File: config.mk
export PLATFORM = asap7
export DESIGN_NAME = video_scanout
export DESIGN_NICKNAME = d
export VERILOG_FILES = /design/src/rtl/video_scanout.sv
export SDC_FILE = /design/constraint.sdc
export NUM_CORES = 1
export LEC_CHECK = 0
export ABC_CLOCK_PERIOD_IN_PS = 2430
export BUFFER_PORTS_ARGS = -buffer_cell BUFx2_ASAP7_75t_R
export CORE_UTILIZATION = 30
export CORNER = TC
export CTS_CLUSTER_SIZE = 16
export DETAILED_ROUTE_END_ITERATION = 6
export PLACE_DENSITY_LB_ADDON = 0.05
export SLEW_MARGIN = 20
export SYNTH_ARGS = -nofsm -noshare
export SYNTH_HDL_FRONTEND = slang
export SYNTH_SLANG_ARGS = --single-unit
File: constraint.sdc
# times in ps, capacitances in fF
create_clock -name clock -period 2430 [get_ports clock]
set_clock_uncertainty 20 [all_clocks]
set_input_delay 243 -clock clock [delete_from_list [all_inputs] [get_ports clock]]
set_output_delay 243 -clock clock [all_outputs]
set_load 1 [all_outputs]
File: src/rtl/video_scanout.sv
// Raster timing generator with a line-prefetch pixel FIFO and 1x/2x/4x scaling.
// Define SCANOUT_STATUS_EN to add the per-frame saturating underflowCount output.
module video_scanout #(
  parameter int ADDR_W     = 17,
  parameter int H_ACTIVE   = 640,
  parameter int H_FRONT    = 16,
  parameter int H_SYNC     = 96,
  parameter int H_BACK     = 48,
  parameter int V_ACTIVE   = 480,
  parameter int V_FRONT    = 10,
  parameter int V_SYNC     = 2,
  parameter int V_BACK     = 33,
  parameter bit SYNC_POL   = 1'b0,
  parameter int FIFO_DEPTH = 16
) (
  input  logic              clock,
  input  logic              reset,
  input  logic [ADDR_W-1:0] baseAddress,
  input  logic [1:0]        scaleMode,
  output logic              fetchRequest,
  output logic [ADDR_W-1:0] fetchAddress,
  input  logic [7:0]        fetchData,
  input  logic              fetchValid,
  output logic              hSync,
  output logic              vSync,
  output logic [7:0]        videoOutput,
  output logic              frameStart,
`ifdef SCANOUT_STATUS_EN
  output logic [15:0]       underflowCount,
`endif
  output logic              underflow
);

  localparam int H_TOTAL = H_ACTIVE + H_FRONT + H_SYNC + H_BACK;
  localparam int V_TOTAL = V_ACTIVE + V_FRONT + V_SYNC + V_BACK;
  localparam int HW = $clog2(H_TOTAL + 1);
  localparam int VW = $clog2(V_TOTAL + 1);
  localparam int PW = $clog2(FIFO_DEPTH);
  localparam int RW = $clog2(H_ACTIVE + 1);

  localparam logic [HW-1:0] H_ACT  = HW'(H_ACTIVE);
  localparam logic [HW-1:0] H_SS   = HW'(H_ACTIVE + H_FRONT);
  localparam logic [HW-1:0] H_SE   = HW'(H_ACTIVE + H_FRONT + H_SYNC);
  localparam logic [HW-1:0] H_LAST = HW'(H_TOTAL - 1);
  localparam logic [VW-1:0] V_ACT  = VW'(V_ACTIVE);
  localparam logic [VW-1:0] V_SS   = VW'(V_ACTIVE + V_FRONT);
  localparam logic [VW-1:0] V_SE   = VW'(V_ACTIVE + V_FRONT + V_SYNC);
  localparam logic [VW-1:0] V_LAST = VW'(V_TOTAL - 1);
  localparam logic [PW:0]   C_FULL = (PW+1)'(FIFO_DEPTH);

  logic [HW-1:0]     h_q, h_d;
  logic [VW-1:0]     v_q, v_d;
  logic [ADDR_W-1:0] base_q, base_d;
  logic [1:0]        sh_q, sh_d;
  logic [7:0]        mem_q [FIFO_DEPTH];
  logic [PW-1:0]     wr_q, wr_d, rd_q, rd_d;
  logic [PW:0]       cnt_q, cnt_d;
  logic              req_q, req_d;
  logic [ADDR_W-1:0] addr_q, addr_d;
  logic [RW-1:0]     rem_q, rem_d;
  logic              hs_q, hs_d, vs_q, vs_d;
  logic              fs_q, fs_d, uf_q, uf_d;
  logic [7:0]        pix_q, pix_d;

  logic              active, pop_due, frame_pt, flush, fetch_next;
  logic              empty, pop, push, accept;
  logic [HW-1:0]     smask;
  logic [VW-1:0]     nl;
  logic [31:0]       row_off;
  logic [ADDR_W-1:0] row_addr;
  logic [RW-1:0]     line_len;

  always_comb begin
    h_d = h_q + 1'b1;
    v_d = v_q;
    if (h_q == H_LAST) begin
      h_d = '0;
      v_d = (v_q == V_LAST) ? '0 : v_q + 1'b1;
    end
  end

  always_comb begin
    smask = '0;
    case (sh_q)
      2'd1:    smask = HW'(1);
      2'd2:    smask = HW'(3);
      default: smask = '0;
    endcase
    active     = (h_q < H_ACT) && (v_q < V_ACT);
    pop_due    = active && ((h_q & smask) == '0);
    frame_pt   = (h_q == '0) && (v_q == V_ACT);
    flush      = (h_q == H_ACT);
    nl         = (v_q == V_LAST) ? '0 : v_q + 1'b1;
    fetch_next = flush && (nl < V_ACT);
    // Repeated source rows (S>1) are simply refetched from the same address.
    row_off    = 32'(nl >> sh_q) * (32'(H_ACTIVE) >> sh_q);
    row_addr   = base_q + ADDR_W'(row_off);
    line_len   = RW'(32'(H_ACTIVE) >> sh_q);
  end

  always_comb begin
    base_d = base_q;
    sh_d   = sh_q;
    if (frame_pt) begin
      base_d = baseAddress;
      case (scaleMode)
        2'd1:    sh_d = 2'd1;
        2'd2:    sh_d = 2'd2;
        default: sh_d = 2'd0;
      endcase
    end
  end

  always_comb begin
    empty  = (cnt_q == '0);
    pop    = pop_due && !empty;
    accept = req_q && fetchValid;
    push   = accept && !flush;
    wr_d   = wr_q + PW'(push);
    rd_d   = rd_q + PW'(pop);
    cnt_d  = cnt_q + (PW+1)'(push) - (PW+1)'(pop);
    if (flush) begin
      wr_d  = '0;
      rd_d  = '0;
      cnt_d = '0;
    end
  end

  always_comb begin
    req_d  = req_q;
    addr_d = addr_q;
    rem_d  = rem_q;
    if (flush) begin
      req_d = 1'b0;
      rem_d = fetch_next ? line_len : '0;
      if (fetch_next) addr_d = row_addr;
    end else begin
      if (accept) begin
        addr_d = addr_q + 1'b1;
        rem_d  = rem_q - 1'b1;
      end
      if (!req_q || accept)
        req_d = (rem_d != '0) && (cnt_d < C_FULL);
    end
  end

  always_comb begin
    hs_d  = (h_q >= H_SS && h_q < H_SE) ? SYNC_POL : ~SYNC_POL;
    vs_d  = (v_q >= V_SS && v_q < V_SE) ? SYNC_POL : ~SYNC_POL;
    fs_d  = frame_pt;
    uf_d  = pop_due && empty;
    pix_d = pix_q;
    if (!active)      pix_d = 8'h00;
    else if (pop_due) pix_d = empty ? 8'h00 : mem_q[rd_q];
  end

  always_ff @(posedge clock) begin
    if (reset) begin
      h_q    <= '0;
      v_q    <= '0;
      base_q <= '0;
      sh_q   <= 2'd0;
      wr_q   <= '0;
      rd_q   <= '0;
      cnt_q  <= '0;
      req_q  <= 1'b0;
      addr_q <= '0;
      rem_q  <= '0;
      hs_q   <= ~SYNC_POL;
      vs_q   <= ~SYNC_POL;
      fs_q   <= 1'b0;
      uf_q   <= 1'b0;
      pix_q  <= 8'h00;
    end else begin
      h_q    <= h_d;
      v_q    <= v_d;
      base_q <= base_d;
      sh_q   <= sh_d;
      wr_q   <= wr_d;
      rd_q   <= rd_d;
      cnt_q  <= cnt_d;
      req_q  <= req_d;
      addr_q <= addr_d;
      rem_q  <= rem_d;
      hs_q   <= hs_d;
      vs_q   <= vs_d;
      fs_q   <= fs_d;
      uf_q   <= uf_d;
      pix_q  <= pix_d;
    end
  end

  always_ff @(posedge clock) begin
    if (!reset && push) mem_q[wr_q] <= fetchData;
  end

`ifdef SCANOUT_STATUS_EN
  logic [15:0] ucnt_q, ucnt_d;

  always_comb begin
    ucnt_d = ucnt_q;
    if (fs_d)                              ucnt_d = '0;
    else if (uf_d && ucnt_q != 16'hFFFF)   ucnt_d = ucnt_q + 16'd1;
  end

  always_ff @(posedge clock) begin
    if (reset) ucnt_q <= '0;
    else       ucnt_q <= ucnt_d;
  end

  assign underflowCount = ucnt_q;
`endif

  assign fetchRequest = req_q;
  assign fetchAddress = addr_q;
  assign hSync        = hs_q;
  assign vSync        = vs_q;
  assign videoOutput  = pix_q;
  assign frameStart   = fs_q;
  assign underflow    = uf_q;

endmodule
File: asap7_excerpts/config.mk
# From asap7/config.mk (excerpt)
# A value set with ?= is a default, which the design's own settings replace.
export DONT_USE_CELLS          = *x1p*_ASAP7* *xp*_ASAP7*
export DONT_USE_CELLS          += SDF* ICG*
export PLACE_DENSITY ?= 0.60
export MIN_ROUTING_LAYER       ?= M2
export MIN_CLK_ROUTING_LAYER   ?= M4
export MAX_ROUTING_LAYER       ?= M7
File: asap7_excerpts/tech.lef
# From asap7/lef/asap7_tech_1x_201209.lef (excerpt)
LAYER M2
  TYPE ROUTING ;
  DIRECTION HORIZONTAL ;
  WIDTH 0.018 ;
  PITCH 0.045 0.036 ;
END M2
LAYER M3
  TYPE ROUTING ;
  DIRECTION VERTICAL ;
  PITCH 0.036 ;
  WIDTH 0.018 ;
END M3
LAYER M4
  TYPE ROUTING ;
  DIRECTION HORIZONTAL ;
  PITCH 0.048 ;
  WIDTH 0.024 ;
END M4
LAYER M5
  TYPE ROUTING ;
  DIRECTION VERTICAL ;
  PITCH 0.048 ;
  WIDTH 0.024 ;
END M5
LAYER M6
  TYPE ROUTING ;
  DIRECTION HORIZONTAL ;
  PITCH 0.064 ;
  WIDTH 0.032 ;
END M6
LAYER M7
  TYPE ROUTING ;
  DIRECTION VERTICAL ;
  PITCH 0.064 ;
  WIDTH 0.032 ;
  TYPE ROUTING ;
  DIRECTION VERTICAL ;
END M7
# From asap7/lef/asap7sc7p5t_28_R_1x_220121a.lef (excerpt)
SITE asap7sc7p5t
  CLASS CORE ;
  SIZE 0.054 BY 0.270 ;
END asap7sc7p5t
File: asap7_excerpts/setRC.tcl
# From asap7/setRC.tcl (excerpt)
# kohm/um and fF/um, for estimates until the routed wires are extracted.
set_layer_rc -layer M2 -resistance 4.62311E-02 -capacitance 1.84542E-01
set_layer_rc -layer M3 -resistance 3.63251E-02 -capacitance 1.53955E-01
set_layer_rc -layer M4 -resistance 2.03083E-02 -capacitance 1.89434E-01
set_layer_rc -layer M5 -resistance 1.93005E-02 -capacitance 1.71593E-01
set_layer_rc -layer M6 -resistance 1.18619E-02 -capacitance 1.76146E-01
set_layer_rc -layer M7 -resistance 1.25311E-02 -capacitance 1.47030E-01
set_wire_rc -signal -resistance 3.23151E-02 -capacitance 1.73323E-01
set_wire_rc -clock -resistance 5.13971E-02 -capacitance 1.44549E-01
File: asap7_excerpts/cells.lib
/* Parts of the Liberty data used for synthesis and timing (excerpt, values as in the source).
   Cells: for some kinds of gate, the type with the most instances after synthesis of the first run.
   Some cells of the worst setup path after layout of the first run are included. Some of that
   path's arcs have their delay table, in full. Of an arc's conditions, only those that set its
   delay on the path are kept. Units and nominal conditions, the same in each file, are given once.
   Everything else is left out. */
/* asap7/lib/NLDM/asap7sc7p5t_INVBUF_RVT_TT_nldm_220122.lib.gz */
library (asap7sc7p5t_INVBUF_RVT_TT_nldm_211120) {
  delay_model : table_lookup;
  capacitive_load_unit (1,ff);
  leakage_power_unit : "1pW";
  time_unit : "1ps";
  voltage_unit : "1V";
  nom_temperature : 25;
  nom_voltage : 0.7;
  operating_conditions (PVT_0P7V_25C) {
    process : 1;
    temperature : 25;
    voltage : 0.7;
  }
  cell (INVx1_ASAP7_75t_R) {
    area : 0.04374;
    leakage_power () {
      value : 51.1588;
    }
    pin (Y) {
      direction : output;
      function : "!A";
    }
    pin (A) {
      direction : input;
      capacitance : 0.619928;
    }
  }
}
/* asap7/lib/NLDM/asap7sc7p5t_OA_RVT_TT_nldm_211120.lib.gz */
library (asap7sc7p5t_OA_RVT_TT_nldm_211120) {
  lu_table_template (delay_template_7x7_x1) {
    variable_1 : input_net_transition;
    variable_2 : total_output_net_capacitance;
  }
  cell (OA21x2_ASAP7_75t_R) {
    area : 0.10206;
    leakage_power () {
      value : 177.822;
    }
    pin (Y) {
      direction : output;
      function : "(A1 * B) + (A2 * B)";
    }
    pin (A1) {
      direction : input;
      capacitance : 0.554684;
    }
    pin (A2) {
      direction : input;
      capacitance : 0.584891;
    }
    pin (B) {
      direction : input;
      capacitance : 0.572654;
    }
  }
  cell (OAI21x1_ASAP7_75t_R) {
    area : 0.11664;
    pin (Y) {
      direction : output;
      function : "(!A1 * !A2) + (!B)";
      timing () {
        related_pin : "B";
        timing_sense : negative_unate;
        timing_type : combinational;
        when : "(!A1 * A2)";
        cell_fall (delay_template_7x7_x1) {
          index_1 ("5, 10, 20, 40, 80, 160, 320");
          index_2 ("0.72, 1.44, 2.88, 5.76, 11.52, 23.04, 46.08");
          values ( \
            "8.22744, 10.3949, 14.5718, 22.8155, 39.2879, 71.8663, 137.19", \
            "9.81541, 11.8825, 16.1018, 24.424, 40.7615, 73.4679, 138.733", \
            "12.418, 15.0063, 19.373, 27.5656, 44.0847, 76.5652, 142.019", \
            "15.9785, 19.4435, 25.0625, 34.3845, 50.7779, 83.1818, 148.368", \
            "20.6534, 25.3402, 32.9824, 45.1841, 64.108, 96.8758, 162.109", \
            "26.772, 32.9743, 43.1117, 59.5788, 85.2036, 123.983, 189.428", \
            "34.6669, 42.8067, 56.4126, 78.2367, 112.787, 164.733, 242.815" \
          );
        }
      }
    }
    pin (A1) {
      direction : input;
      capacitance : 1.1124;
    }
    pin (A2) {
      direction : input;
      capacitance : 0.952497;
    }
    pin (B) {
      direction : input;
      capacitance : 1.25069;
    }
  }
}
/* asap7/lib/NLDM/asap7sc7p5t_SEQ_RVT_TT_nldm_220123.lib */
library (asap7sc7p5t_SEQ_RVT_TT_nldm_220123) {
  cell (DFFHQNx1_ASAP7_75t_R) {
    area : 0.2916;
    leakage_power () {
      value : 229.737;
    }
    pin (QN) {
      direction : output;
      function : "IQN";
    }
    pin (CLK) {
      direction : input;
      capacitance : 0.474736;
    }
    pin (D) {
      direction : input;
      capacitance : 0.558822;
    }
    ff (IQN,IQNN) {
      clocked_on : "CLK";
      next_state : "!D";
    }
  }
}
/* asap7/lib/NLDM/asap7sc7p5t_SIMPLE_RVT_TT_nldm_211120.lib.gz */
library (asap7sc7p5t_SIMPLE_RVT_TT_nldm_211120) {
  lu_table_template (delay_template_7x7_x1) {
    variable_1 : input_net_transition;
    variable_2 : total_output_net_capacitance;
  }
  cell (MAJx2_ASAP7_75t_R) {
    area : 0.13122;
    pin (Y) {
      direction : output;
      function : "(A * B) + (A * C) + (B * C)";
      timing () {
        related_pin : "C";
        timing_sense : positive_unate;
        timing_type : combinational;
        when : "(A * !B)";
        cell_rise (delay_template_7x7_x1) {
          index_1 ("5, 10, 20, 40, 80, 160, 320");
          index_2 ("1.44, 2.88, 5.76, 11.52, 23.04, 46.08, 92.16");
          values ( \
            "22.9437, 26.6765, 33.106, 44.9311, 67.9225, 113.582, 204.757", \
            "24.3646, 28.1007, 34.5283, 46.3576, 69.3448, 115.006, 206.182", \
            "26.8897, 30.6036, 37.0249, 48.8453, 71.8371, 117.537, 208.707", \
            "31.1481, 34.9184, 41.3826, 53.2347, 76.2243, 121.9, 213.066", \
            "37.4861, 41.3613, 47.9161, 59.87, 82.9479, 128.662, 219.829", \
            "46.2544, 50.3454, 57.1194, 69.1703, 92.2854, 138.115, 229.366", \
            "57.2679, 61.8176, 69.0016, 81.2932, 104.368, 150.214, 241.367" \
          );
        }
      }
    }
    pin (A) {
      direction : input;
      capacitance : 0.597618;
    }
    pin (B) {
      direction : input;
      capacitance : 1.12771;
    }
    pin (C) {
      direction : input;
      capacitance : 0.95901;
    }
  }
  cell (NAND2x1_ASAP7_75t_R) {
    area : 0.08748;
    leakage_power () {
      value : 91.2355;
    }
    pin (Y) {
      direction : output;
      function : "(!A) + (!B)";
    }
    pin (A) {
      direction : input;
      capacitance : 0.990183;
    }
    pin (B) {
      direction : input;
      capacitance : 0.990331;
    }
  }
}
Word-level counts from Yosys, hierarchy flattened
Memory sizes are Yosys's and may differ from the RTL's. A register that Yosys moved wholly into a read port is not among the register bits.
Cells that the tools add are included.
W data, S select, Z words.
{ "totals": {"register_bits": 92, "mem_bits_rw": 128, "inputBits": 30, "out_inout_bits": 30, "word_cells": 90, "memories": 1} }
{ "memory_table": {"columns": ["memory", "words", "width", "read_ports", "rd_ports_with_merged_regs", "write_ports", "line", "rtl"], "rows": [
  ["mem_q", 16, 8, 1, 1, 1, "55", "logic [7:0] mem_q [FIFO_DEPTH];"]
]} }
{ "op_classes": {"n_addsub": 9, "mul": 1, "n_lt_le_gt_ge": 8, "n_eq_ne": 9, "shift": 2, "n_mux": 17, "bitwise_logic": 2, "n_reduce_logical": 26} }
{ "op_table": {"columns": ["operator", "n"], "rows": [
  ["$mux W17", 3],
  ["$mux W10", 5],
  ["$mul A32 B32 Y17", 1],
  ["$shr A10 B2 Y32", 1],
  ["$shr A10 B2 Y32 const A", 1],
  ["$eq A10 B10 Y1 const B", 3],
  ["$lt A10 B9 Y1 const B", 3],
  ["$add A10 B1 Y10 const B", 2],
  ["$logic_not A10 Y1", 2],
  ["$lt A10 B10 Y1 const B", 2],
  ["$add A17 B1 Y17 const B", 1],
  ["$add A17 B17 Y17", 1],
  ["$logic_and A1 B1 Y1", 12],
  ["$and A10 B10 Y10", 1],
  ["$eq A10 B9 Y1 const B", 1],
  ["$ge A10 B10 Y1 const B", 1],
  ["$ge A10 B9 Y1 const B", 1],
  ["$reduce_bool A10 Y1", 1],
  ["$sub A10 B1 Y10 const B", 1],
  ["$add A4 B1 Y4", 2],
  ["$mux W8", 1],
  ["$pmux W2 S2", 2],
  ["$reduce_or A2 Y1", 3],
  ["$add A5 B1 Y5", 1],
  ["14 further kinds", 22]
]} }

Logic depth before layout (Yosys ltp)
Gate-level depths: netlist of the first run.
{ "depth": {"depth_word": 10, "depth_mapped": 26, "ltp_nobuf": 25} }

Worst setup path after synthesis of the first run
OpenSTA, ideal clock, no wires.
{ "synth_timing": {"path_type": "flip-flop to flip-flop", "start": "register v_q[3]", "end": "register addr_q[15] (netlist: fetchAddress[15])", "setup_ps": 18.1, "t_arrival_ps": 855.9, "slack_ps": 1536.0, "path_stages_with_launch": 26, "n_path_buf": 1, "cell_sequence": "DFFHQNx1 -> BUFx6f -> OR5x1 -> OR3x2 -> XOR2x2 -> AND2x2 -> FAx1 -> AND5x1 -> AOI211x1 -> XOR2x2 -> XNOR2x2 -> XOR2x2 -> FAx1 -> INVx1 -> FAx1 -> INVx1 -> FAx1 -> OA21x2 -> MAJx2 -> MAJx2 -> MAJx2 -> XNOR2x2 -> NAND2x1 -> OAI21x1 -> AO221x1 -> INVx1"} }
{ "synth_between": {"elab_chain_cells": 7, "word_cells_on_any_way": 12, "cone_classes": "add/sub: 2; mul: 1; order compare: 1; eq/ne: 2; shift: 1; mux: 3; reduce/logical: 2"} }
{ "synth_lines": {"columns": ["element", "line", "rtl"], "rows": [
  ["start: declaration", "52", "logic [VW-1:0] v_q, v_d;"],
  ["start signal: assignment", "176", "v_q <= v_d;"],
  ["$add A10 B1 Y10 or $eq A10 B10 Y1 (tied branches)", "93", "nl = (v_q == V_LAST) ? '0 : v_q + 1'b1;"],
  ["$mux W10 *", "93", null],
  ["$shr A10 B2 Y32", "96", "row_off = 32'(nl >> sh_q) * (32'(H_ACTIVE) >> sh_q);"],
  ["$mul A32 B32 Y17", "96", null],
  ["$add A17 B17 Y17", "97", "row_addr = base_q + ADDR_W'(row_off);"],
  ["$mux W17", "136", "if (fetch_next) addr_d = row_addr;"],
  ["$mux W17", "133", "if (flush) begin"],
  ["end signal: assignment", "183", "addr_q <= addr_d;"],
  ["end: declaration", "59", "logic [ADDR_W-1:0] addr_q, addr_d;"]
]} }
Mark *: on every way between the ends. The rest lies on a longest branch, timed or not. The select of a mux whose other input is x is not followed.
A chain may end at the register's enable or synchronous reset.

Worst setup path in the final report of the first run
{ "layout_timing": {"start": "register sh_q[1]", "end": "register addr_q[15] (netlist: fetchAddress[15])"} }
{ "layout_between": {"elab_chain_cells": 5, "word_cells_on_any_way": 6, "cone_classes": "add/sub: 1; mul: 1; shift: 2; mux: 2"} }
{ "layout_lines": {"columns": ["element", "line", "rtl"], "rows": [
  ["start: declaration", "54", "logic [1:0] sh_q, sh_d;"],
  ["start signal: assignment", "162", "sh_q <= 2'd0;"],
  ["start signal: assignment", "178", "sh_q <= sh_d;"],
  ["$shr A10 B2 Y32, on equally long branches", null, null],
  ["$mul A32 B32 Y17 *", "96", null],
  ["$add A17 B17 Y17 *", "97", null],
  ["$mux W17 *", "136", null],
  ["$mux W17 *", "133", null]
]} }
Marks and branches as above.

Use of the excerpt's cells after synthesis of the first run
{ "synth_cell_usage": {"columns": ["cell", "n", "area_um2"], "rows": [
  ["DFFHQNx1", 220, 64.152],
  ["NAND2x1", 209, 18.283],
  ["OA21x2", 159, 16.228],
  ["INVx1", 144, 6.299],
  ["OAI21x1", 23, 2.683],
  ["MAJx2", 6, 0.787],
  ["other types (38)", 702, 74.883],
  ["all cells", 1463, 183.314]
]} }

Slew, load and delay along the final worst setup path of the first run
Loads are pin plus wire capacitance. Wire resistance can move a delay away from a plain table lookup.
{ "layout_launch": {"path_type": "flip-flop to flip-flop", "launch_clock_arrival_ps": 85.9} }
{ "layout_path_arcs": {"columns": ["cell", "pins", "edge_in_out", "wire_delay_in_ps", "in_slew_ps", "fanout", "output_load_fF", "arc_delay_ps", "out_arrival_ps"], "rows": [
  ["DFFHQNx1", "CLK -> QN", "rise -> fall", 0.0, 13.6, 19, 17.50, 113.4, 199.3],
  ["INVx1", "A -> Y", "fall -> rise", 3.0, 136.8, 22, 17.89, 119.6, 321.8],
  ["AND2x2", "A -> Y", "rise -> rise", 8.1, 188.4, 7, 5.12, 50.4, 380.4],
  ["AND4x1", "A -> Y", "rise -> rise", 0.2, 31.1, 3, 3.60, 47.2, 427.8],
  ["FAx1", "B -> SN", "rise -> rise", 0.2, 40.8, 6, 4.34, 107.6, 535.6],
  ["AND5x1", "C -> Y", "rise -> rise", 0.4, 133.5, 1, 1.14, 58.8, 594.8],
  ["AOI211x1", "B -> Y", "rise -> fall", 0.1, 22.4, 4, 3.75, 24.0, 619.0],
  ["XOR2x2", "B -> Y", "fall -> rise", 0.5, 59.7, 1, 1.00, 46.6, 666.1],
  ["XNOR2x2", "B -> Y", "rise -> fall", 0.1, 11.4, 2, 1.49, 36.1, 702.3],
  ["XOR2x2", "A -> Y", "fall -> fall", 0.1, 12.7, 1, 1.52, 28.6, 731.0],
  ["FAx1", "CI -> CON", "fall -> rise", 0.1, 12.2, 1, 0.68, 20.4, 751.5],
  ["INVx1", "A -> Y", "rise -> fall", 0.0, 33.5, 1, 1.93, 18.4, 770.0],
  ["FAx1", "A -> CON", "fall -> rise", 0.2, 21.4, 3, 2.34, 37.1, 807.2],
  ["INVx1", "A -> Y", "rise -> fall", 0.1, 59.6, 1, 1.87, 23.1, 830.4],
  ["FAx1", "A -> CON", "fall -> rise", 0.1, 26.8, 2, 1.75, 33.9, 864.4],
  ["OA21x2", "A1 -> Y", "rise -> rise", 0.1, 51.2, 1, 1.07, 32.6, 897.1],
  ["MAJx2", "C -> Y", "rise -> rise", 0.1, 11.5, 2, 2.29, 26.8, 924.0],
  ["MAJx2", "C -> Y", "rise -> rise", 0.3, 19.1, 1, 1.13, 25.8, 950.2],
  ["MAJx2", "C -> Y", "rise -> rise", 0.1, 13.4, 1, 1.04, 24.1, 974.4],
  ["XNOR2x2", "A -> Y", "rise -> fall", 0.1, 13.2, 1, 1.12, 35.6, 1010.1],
  ["NAND2x1", "B -> Y", "fall -> rise", 0.1, 10.7, 1, 1.36, 13.0, 1023.3],
  ["OAI21x1", "B -> Y", "rise -> fall", 0.1, 34.3, 1, 0.58, 14.3, 1037.7],
  ["AO221x1", "B1 -> Y", "fall -> fall", 0.0, 18.7, 1, 0.77, 30.7, 1068.4],
  ["INVx1", "A -> Y", "fall -> rise", 0.0, 13.9, 1, 0.60, 9.3, 1077.7]
]} }
{ "layout_path_end": {"t_arrival_ps": 1077.8, "t_required_ps": 2483.0, "slack_ps": 1405.2} }

==> results of run 1 <==
cells by family after synthesis:
logic type,after synthesis
flip-flops,220
AND/OR/NAND/NOR,500
XOR/XNOR,73
adder cells (fa/ha/maj),26
AO/OA/AOI/OAI,400
buffers and inverters,244
routing by layer:
| layer | vias up | global-route usage, % |
|---|---|---|
| M4 | 61 | 1.25 |
| M5 | 0 | 0.837 |
| M3 | 316 | 16.0 |
| M6 | 0 | 0 |
| M2 | 7013 | 17.9 |
| M7 | - | 0 |
| M1 | 4846 | - |
through the flow:
step / instance area [um2] / util, % / setup slack (ps) / hold WS, ps
final: 192 / 31.6 / 1405 / 44.6
after global routing: 192 / 31.6 / 1361 / 45.9
after CTS: 192 / 31.6 / 1405 / 44.6
after detailed placement: 186 / 30.6 / 1404 / 43.9
after global placement: 186 / 30.6 / 1411 / 44.0
after floorplan: 183 / - / 1536 / 43.0
power by group through the flow:
stage | logic, mW | clock network, mW | registers [mW]
after floorplan | 0.0911 | 0 | 0.132
after global placement | 0.102 | 0 | 0.137
after detailed placement | 0.102 | 0 | 0.137
after CTS | 0.102 | 0.0911 | 0.134
after global routing | 0.106 | 0.0941 | 0.134
final | 0.100 | 0.0888 | 0.134
cell usage in the layout, fill, tap and decap left out, drive strengths merged, types with 53 or more instances in the layout:
cell / n
DFFHQN: 220
NAND2: 209
OA21: 159
INV: 146
BUF: 91
OA211: 90
AO21: 79
AND2: 75
AND3: 67
OR3: 58
XNOR2: 53
worst paths after layout:
check,startpoint,to,depth (start not counted),slack (ps)
setup / recovery,sh_q[1]$_SDFFE_PP0P_,fetchAddress[15]$_SDFFE_PP0P_,23,1405
setup reg to reg,sh_q[1]$_SDFFE_PP0P_,fetchAddress[15]$_SDFFE_PP0P_,23,1405
hold reg to reg,mem_q[14][3]$_DFFE_PP_,mem_q[14][3]$_DFFE_PP_,2,45
hold / removal,mem_q[14][3]$_DFFE_PP_,mem_q[14][3]$_DFFE_PP_,2,45
layout make-up:
| class | count | share of cell area [%] |
|---|---|---|
| Inverter | 145 | 3.32 |
| Tap cell | 182 | 2.77 |
| Sequential cell | 220 | 33.5 |
| Clock inverter | 1 | 0.0761 |
| Timing Repair Buffer | 65 | 2.52 |
| Clock buffer | 26 | 2.98 |
| Multi-Input combinational cell | 999 | 54.8 |
registers in the layout (all words and copies together), names as in the netlist:
name and cells:
rd_q 4, mem_q 128, sh_q 2, base_q 17, frameStart 1, h_q 10
v_q 10, cnt_q 5, underflow 1, rem_q 10, wr_q 4, fetchAddress 17
videoOutput 8, fetchRequest 1, hSync 1, vSync 1
worst max-delay path, stage by stage, from the launching register on:
cell and delay [ps]:
DFFHQNx1 113, INVx1 120, AND2x2 50, AND4x1 47, FAx1 108, AND5x1 59, AOI211x1 24, XOR2x2 47
XNOR2x2 36, XOR2x2 29, FAx1 20, INVx1 18, FAx1 37, INVx1 23, FAx1 34, OA21x2 33
MAJx2 27, MAJx2 26, MAJx2 24, XNOR2x2 36, NAND2x1 13, OAI21x1 14, AO221x1 31, INVx1 9
==> out/results.ini, run 1 <==
[final_layout]
areaGrowthSynthToFinish_pct=4.53
diodes=0
layoutNonFillerInstCount=1638
seq_area_um2=64.2
fin_nets=1498
multi_input_area_um2=105
fillers=2875
drive_gt1_share_pct=36.5

[logic_synthesis]
synth_common_cells=DFFHQNx1 (220), NAND2x1 (209), OA21x2 (159), INVx1 (144), OA211x2 (90)
syn_avg_cell_area_um2=0.125
synthSimpleGateAreaFrac_pct=24.6
synth.most_common_cell=DFFHQNx1
synth-adder-area-share_pct=2.66
synth_xor_area_share_pct=6.39
syn_area_um2=183
synth.largest_area_cell=DFFHQNx1
synth-compound-area-share_pct=23.7
syn_nets=1513
postSynthCellCount=1463
synth_comb_area_leader=simple AND/OR/NAND/NOR gates
ys_types=44
ys_ff_latch=220
ys_seq_area_share_pct=35.0
synthArstFlopShare_pct=0
yosys_warnings=1
synth_ff_type=DFFHQNx1
synth_top_area_share_pct=35.0
synthTopCellsByArea=DFFHQNx1 (35%), NAND2x1 (10%), OA21x2 (8.9%)

[floorplanning]
die_area_um2=714
start_util_pct=30.2
die_x_um=26.7
core_um2=606
io_pins=60
floorplan.rows=91
die_y_um=26.7

[global_route]
grt_max_degree=63
overflow=0
grt_usage_pct=7.47
grt_pass1_vias=11100
grt_pass1_wl_um=6630

[worst_setup_path]
worstSetupPathType=reg2reg
crit_required_ps=2483
worstPathArrival_ps=1078
cp_max_fo=22
critPathLaunchType=flip-flop
endpoint_kind=flip-flop

[sta]
rsz0062_at_grt=false
layout_min_cycle_time_ps=1025
setup_violations=0
finalHoldViolations=0
finalSetupTns_ps=0
post-route-period-util_pct=42.2
relSlewSlack_pct=40.9
max_freq_mhz=976
worstMarginPinSlew_ps=189
slew_violations=0

[clocking]
cts_tree=built
cts_setup_buffers=0
numCtsBuffers=17
cts_root_buf=BUFx8
htree_levels=1
clock_latency_ps=87
hold_buffers=0
clk_path_buf_depth=3
cts.sinks=220
cts_resized=0
clkSlewWorstSetupHoldPaths_ps=15

[min_path]
min_path_type=reg2reg

[placed_design]
dp_hpwl_um=3060
place_inst=1611
gp_congestion=0.553
io_buffers=59

[route]
ant_nets=0
drc=0
wl_per_cell_um=2.74
avgViaCountPerCell=7.47
drt-pass1-iter-count=4
finalWirelength_um=4490
route.m3.wl_um=2250
first_iter_violations=246
m4_length_um=163
vias=12200
m2Wirelength_um=2010
top_layer=M5

[run_status]
status=completed

[flow_run]
maxCapViolCount=0

[pwr]
netSwitchingFraction_pct=30.2
clkPwrFrac_pct=27.5
irDropWorstVdd_uv=605
power_density_nw_per_um2=1690
leakage_nw=195
finalPower_uw=323
switching_power_uw=97.5
pwr-share-comb_pct=31.1
p_int_uw=225
p_seq_share_pct=41.4

Power figures use the tool's default switching activity.
==> run 2: changes to the inputs <==
--- a/config.mk
+++ b/config.mk
@@ -5,7 +5,8 @@
 export SDC_FILE = /design/constraint.sdc
 export NUM_CORES = 1
 export LEC_CHECK = 0
-export ABC_CLOCK_PERIOD_IN_PS = 2430
+export ABC_AREA = 1
+export ABC_CLOCK_PERIOD_IN_PS = 1000
 export BUFFER_PORTS_ARGS = -buffer_cell BUFx2_ASAP7_75t_R
 export CORE_UTILIZATION = 30
 export CORNER = TC
==> constraint.sdc (replaced) <==
# times in ps, capacitances in fF
create_clock -name clock -period 1000 [get_ports clock]
set_clock_uncertainty 20 [all_clocks]
set_input_delay 100 -clock clock [delete_from_list [all_inputs] [get_ports clock]]
set_output_delay 100 -clock clock [all_outputs]
set_load 1 [all_outputs]
==> out/results.ini, run 2 <==
[floorplanning]
floorplan.rows=91
start_util_pct=30.2
die_y_um=26.7
core_um2=606
die_area_um2=714
io_pins=60
die_x_um=26.7

[logic_synthesis]
synth.largest_area_cell=DFFHQNx1
synth_common_cells=AO21x1 (315), DFFHQNx1 (220), NOR2x1 (204), INVx1 (144), BUFx2 (78)
postSynthCellCount=1506
syn_area_um2=183
ys_seq_area_share_pct=35.0
syn_avg_cell_area_um2=0.122
ys_types=46
yosys_warnings=1
synthArstFlopShare_pct=0
synth_ff_type=DFFHQNx1
synthTopCellsByArea=DFFHQNx1 (35%), AO21x1 (15%), NOR2x1 (9.7%)
synth.most_common_cell=AO21x1
syn_nets=1556
synth_top_area_share_pct=35.0
ys_ff_latch=220

[sta]
relSlewSlack_pct=27.8
post-route-period-util_pct=95.0
rsz0062_at_grt=false
max_freq_mhz=1050
setup_violations=0
finalSetupTns_ps=0
slew_violations=0
layout_min_cycle_time_ps=950
finalHoldViolations=0
hold_ws_ps=18.5
worstMarginPinSlew_ps=231

[min_path]
whs_path_depth=2
min_path_type=in2reg

[pwr]
power_density_nw_per_um2=4410
leakage_nw=188
irDropWorstVdd_uv=1450

[final_layout]
largest_reg_flops=128
diodes=0
layoutNonFillerInstCount=1710
fillers=2854
drive_gt1_share_pct=21.7
design_area_um2=195
layout_common_cells=AO21x1 (315), DFFHQNx1 (218), NOR2x1 (204)
areaGrowthSynthToFinish_pct=6.35
fin_nets=1567
top_register=mem_q
mostFrequentLayoutCell=AO21x1

[worst_setup_path]
worstPathArrival_ps=1006
cp_max_fo=6
endpoint_kind=flip-flop
worstSetupPathType=reg2reg
max_stage_delay_ps=73
crit_required_ps=1056
r2r_cells=30
worst_path_max_delay_cell=DFFHQNx2
critPathLaunchType=flip-flop
cpMostUsedCell=FAx1

[route]
wl_per_cell_um=2.60
finalWirelength_um=4440
m4_length_um=181
drc=0
first_iter_violations=232
avgViaCountPerCell=7.30
route.m3.wl_um=1960
m2Wirelength_um=2210
drt-pass1-iter-count=3
ant_nets=0
vias=12500

[placed_design]
place_inst=1672
gp_congestion=0.540
io_buffers=59
dpl-instance-area_um2=187
dp_hpwl_um=3020

[flow_run]
maxCapViolCount=0

[clocking]
numCtsBuffers=18
clock_latency_ps=88
clkSlewWorstSetupHoldPaths_ps=13
cts_root_buf=BUFx8
htree_levels=1
hold_buffers=0
cts_tree=built
clk_path_buf_depth=3
cts.sinks=220

[run_status]
status=completed

[global_route]
grt_max_degree=56
grt_pass1_vias=11500
grt_pass1_wl_um=6650
overflow=0
grt_usage_pct=7.46

-- run 2: cell types whose count changed after synthesis, sizes merged, moves of 9 or more --
| cell | delta |
|---|---|
| OA211 | -67 |
| AO21 | +236 |
| AOI21 | +40 |
| NOR2 | +192 |
| OR3 | -33 |
| OA21 | -122 |
| AND4 | -11 |
| XNOR2 | -40 |
| OR2 | -19 |
| BUF | -12 |
| NAND2 | -140 |
| AO32 | +15 |
| OR4 | -9 |
| XOR2 | +21 |
-- run 2: worst paths after layout --
| check | start | end | slack, ps |
|---|---|---|---|
| worst max-delay path | v_q[1]$_SDFFE_PP0P_ | fetchAddress[15]$_SDFFE_PP0P_ | 50 |
| worst min-delay path | scaleMode[0] | sh_q[0]$_SDFFE_PP0P_ | 19 |
| worst max register to register | v_q[1]$_SDFFE_PP0P_ | fetchAddress[15]$_SDFFE_PP0P_ | 50 |
| worst min register to register | fetchAddress[10]$_SDFFE_PP0P_ | fetchAddress[10]$_SDFFE_PP0P_ | 39 |
-- run 2: logic make-up (layout without fill, tap and decap cells) --
logic type / Yosys count / after routing / synth area share, %
buf+inv: 238 / 260 / 7.36
simple gates: 476 / 476 / 23.8
fa+ha+maj: 20 / 20 / 2.23
flops: 220 / 220 / 35.0
xor+xnor: 54 / 54 / 4.74
compound gates: 498 / 498 / 26.8
-- run 2: per-layer routing --
| layer | global-route usage, % | part of all wire (%) |
|---|---|---|
| M2 | 20.2 | 50 |
| M6 | 0 | 0 |
| M5 | 1.06 | 2.0 |
| M7 | 0 | 0 |
| M3 | 13.8 | 44 |
| M4 | 1.33 | 4.1 |
-- run 2: power by group --
part | switching (mW) | internal (mW) | leakage, nW | total (mW)
registers | 0.0254 | 0.314 | 47.9 | 0.340
clock network | 0.103 | 0.135 | 10.2 | 0.239
logic | 0.134 | 0.148 | 130 | 0.282
-- run 2: layout make-up --
class	instances	area, um2	area share [%]
inverter	151	6.78	3.48
clock buffer	30	6.63	3.40
clock inverter	1	0.408	0.209
multi-input combinational	1048	106	54.2
sequential	220	64.2	32.9
timing repair buffer	78	5.96	3.06
tap	182	5.31	2.72
-- run 2: timing repair --
item	4_1_cts	5_1_grt
resized for setup	0	1
setup buffers	0	7
setup endpoints to repair	0	2
-- run 2: through the flow --
stage	utilization, %	total power, mW	worst slack, ps
2_1_floorplan	-	0.592	72.8
3_3_place_gp	30.9	0.635	28.3
3_5_place_dp	30.9	0.634	17.0
4_1_cts	32.0	0.871	8.41
5_1_grt	32.1	0.893	4.92
6_report	32.1	0.860	49.9
-- run 2: worst max-delay path: cells and delay by family (launching register included) --
| kind | cells | cell delay (ps) |
|---|---|---|
| compound gates | 7 | 176 |
| simple gates | 12 | 264 |
| flops | 1 | 73 |
| buf+inv | 3 | 63 |
| fa+ha+maj | 4 | 180 |
| xor+xnor | 4 | 157 |
==> run 3: changes to the inputs <==
--- a/config.mk
+++ b/config.mk
@@ -8,7 +8,7 @@
 export ABC_AREA = 1
 export ABC_CLOCK_PERIOD_IN_PS = 1000
 export BUFFER_PORTS_ARGS = -buffer_cell BUFx2_ASAP7_75t_R
-export CORE_UTILIZATION = 30
+export CORE_UTILIZATION = 32
 export CORNER = TC
 export CTS_CLUSTER_SIZE = 16
 export DETAILED_ROUTE_END_ITERATION = 6
==> out/results.ini, run 3 (same netlist as run 2, synthesis figures left out) <==
[final_layout]
layout_common_cells=AO21x1 (315), DFFHQNx1 (218), NOR2x1 (204)
multi_input_area_um2=106
areaGrowthSynthToFinish_pct=5.35
diodes=0
seq_area_um2=64.2
top_register=mem_q
fin_nets=1563
layoutNonFillerInstCount=1693
mostFrequentLayoutCell=AO21x1
fillers=2692
drive_gt1_share_pct=21.1
largest_reg_flops=128

[worst_setup_path]
ff2ff_setup_slack_ps=43
worstSetupPathType=reg2reg
cpMostUsedCell=FAx1
worst_path_max_delay_cell=DFFHQNx2
cp_num_buf_inv=4
crit_required_ps=1062
endpoint_kind=flip-flop
cp_max_fo=6
max_stage_delay_ps=75
critPathLaunchType=flip-flop
worstPathArrival_ps=1019
crit_family=simple AND/OR/NAND/NOR gates

[placed_design]
dp_hpwl_um=2910
gp_congestion=0.540
io_buffers=59
place_inst=1665

[route]
avgViaCountPerCell=7.34
wl_per_cell_um=2.51
drc=0
first_iter_violations=255
m2Wirelength_um=2090
m4_length_um=196
ant_nets=0
finalWirelength_um=4250
route.m3.wl_um=1880
drt-pass1-iter-count=4
vias=12400
top_layer=M5

[floorplanning]
die_y_um=25.9
start_util_pct=32.3
core_um2=567
die_x_um=25.9
io_pins=60
die_area_um2=672
floorplan.rows=88

[run_status]
status=completed

[clocking]
cts_root_buf=BUFx8
clk_path_buf_depth=3
numCtsBuffers=17
htree_levels=1
cts.sinks=220
clkSlewWorstSetupHoldPaths_ps=15
cts_tree=built
clock_latency_ps=87
hold_buffers=0

[pwr]
pwr-share-comb_pct=34.2
switching_power_uw=256
clkPwrFrac_pct=25.4
leakage_nw=186
p_seq_share_pct=40.3
power_density_nw_per_um2=4320
netSwitchingFraction_pct=30.7
irDropWorstVdd_uv=1400
p_int_uw=578

[global_route]
grt_pass1_vias=11200
grt_pass1_wl_um=6370
grt_max_degree=66
overflow=0
grt_usage_pct=7.48

[flow_run]
maxCapViolCount=0

[sta]
layout_min_cycle_time_ps=957
post-route-period-util_pct=95.7
relSlewSlack_pct=41.6
setup_violations=0
worstMarginPinSlew_ps=187
finalHoldViolations=0
max_freq_mhz=1040
rsz0062_at_grt=false
finalSetupTns_ps=0
slew_violations=0

[min_path]
min_path_type=in2reg

## run 3: cell types whose count changed in the layout (fill, tap and decap cells not counted), sizes merged
cell	change
BUF	-11
CKINVDC	-1
INV	+1
## run 3: cell type report
class / instances / share of cell area (%)
inverters: 151 / 3.51
clock inverters: 1 / 0.0755
clock buffers: 22 / 2.85
flip-flops and latches: 220 / 33.2
repair buffers: 75 / 2.95
multi-input cells: 1048 / 54.7
well taps: 176 / 2.66
## run 3: final timing paths
kind / startpoint / end / cells after the start
worst max-delay path: v_q[0]$_SDFFE_PP0P_ / fetchAddress[15]$_SDFFE_PP0P_ / 31
worst min-delay path: scaleMode[1] / sh_q[1]$_SDFFE_PP0P_ / 2
worst max register to register: v_q[0]$_SDFFE_PP0P_ / fetchAddress[15]$_SDFFE_PP0P_ / 31
worst min register to register: fetchAddress[10]$_SDFFE_PP0P_ / fetchAddress[10]$_SDFFE_PP0P_ / 1
## run 3: what timing repair did
| item | CTS | global route |
|---|---|---|
| setup buffers | 0 | 5 |
| gates resized for setup | 0 | 1 |
| setup endpoints to repair | 0 | 1 |
## run 3: per-stage QoR
step           utilization [%]  area, um2  power (mW)  hold slack (ps)  setup slack, ps
2_1_floorplan                -        183       0.592             36.3             72.8
5_1_grt                   34.0        193       0.865             14.9             7.32
4_1_cts                   34.0        193       0.843             15.8             8.41
6_report                  34.0        193       0.833             22.0             42.8
3_3_place_gp              33.0        187       0.633             38.9             25.4
3_5_place_dp              33.0        187       0.632             38.6             15.0
## run 3: routing by layer
layer | track usage [%] | up-vias
M1 | - | 4971
M7 | 0 | -
M4 | 1.16 | 64
M3 | 13.8 | 420
M2 | 20.3 | 6975
M5 | 1.20 | 0
M6 | 0 | 0
## run 3: power groups by stage
stage          sequential [mW]  clock, mW  combinational [mW]
2_1_floorplan            0.339          0               0.252
3_3_place_gp             0.344          0               0.289
3_5_place_dp             0.344          0               0.289
4_1_cts                  0.336      0.217               0.290
5_1_grt                  0.337      0.224               0.303
6_report                 0.336      0.212               0.285
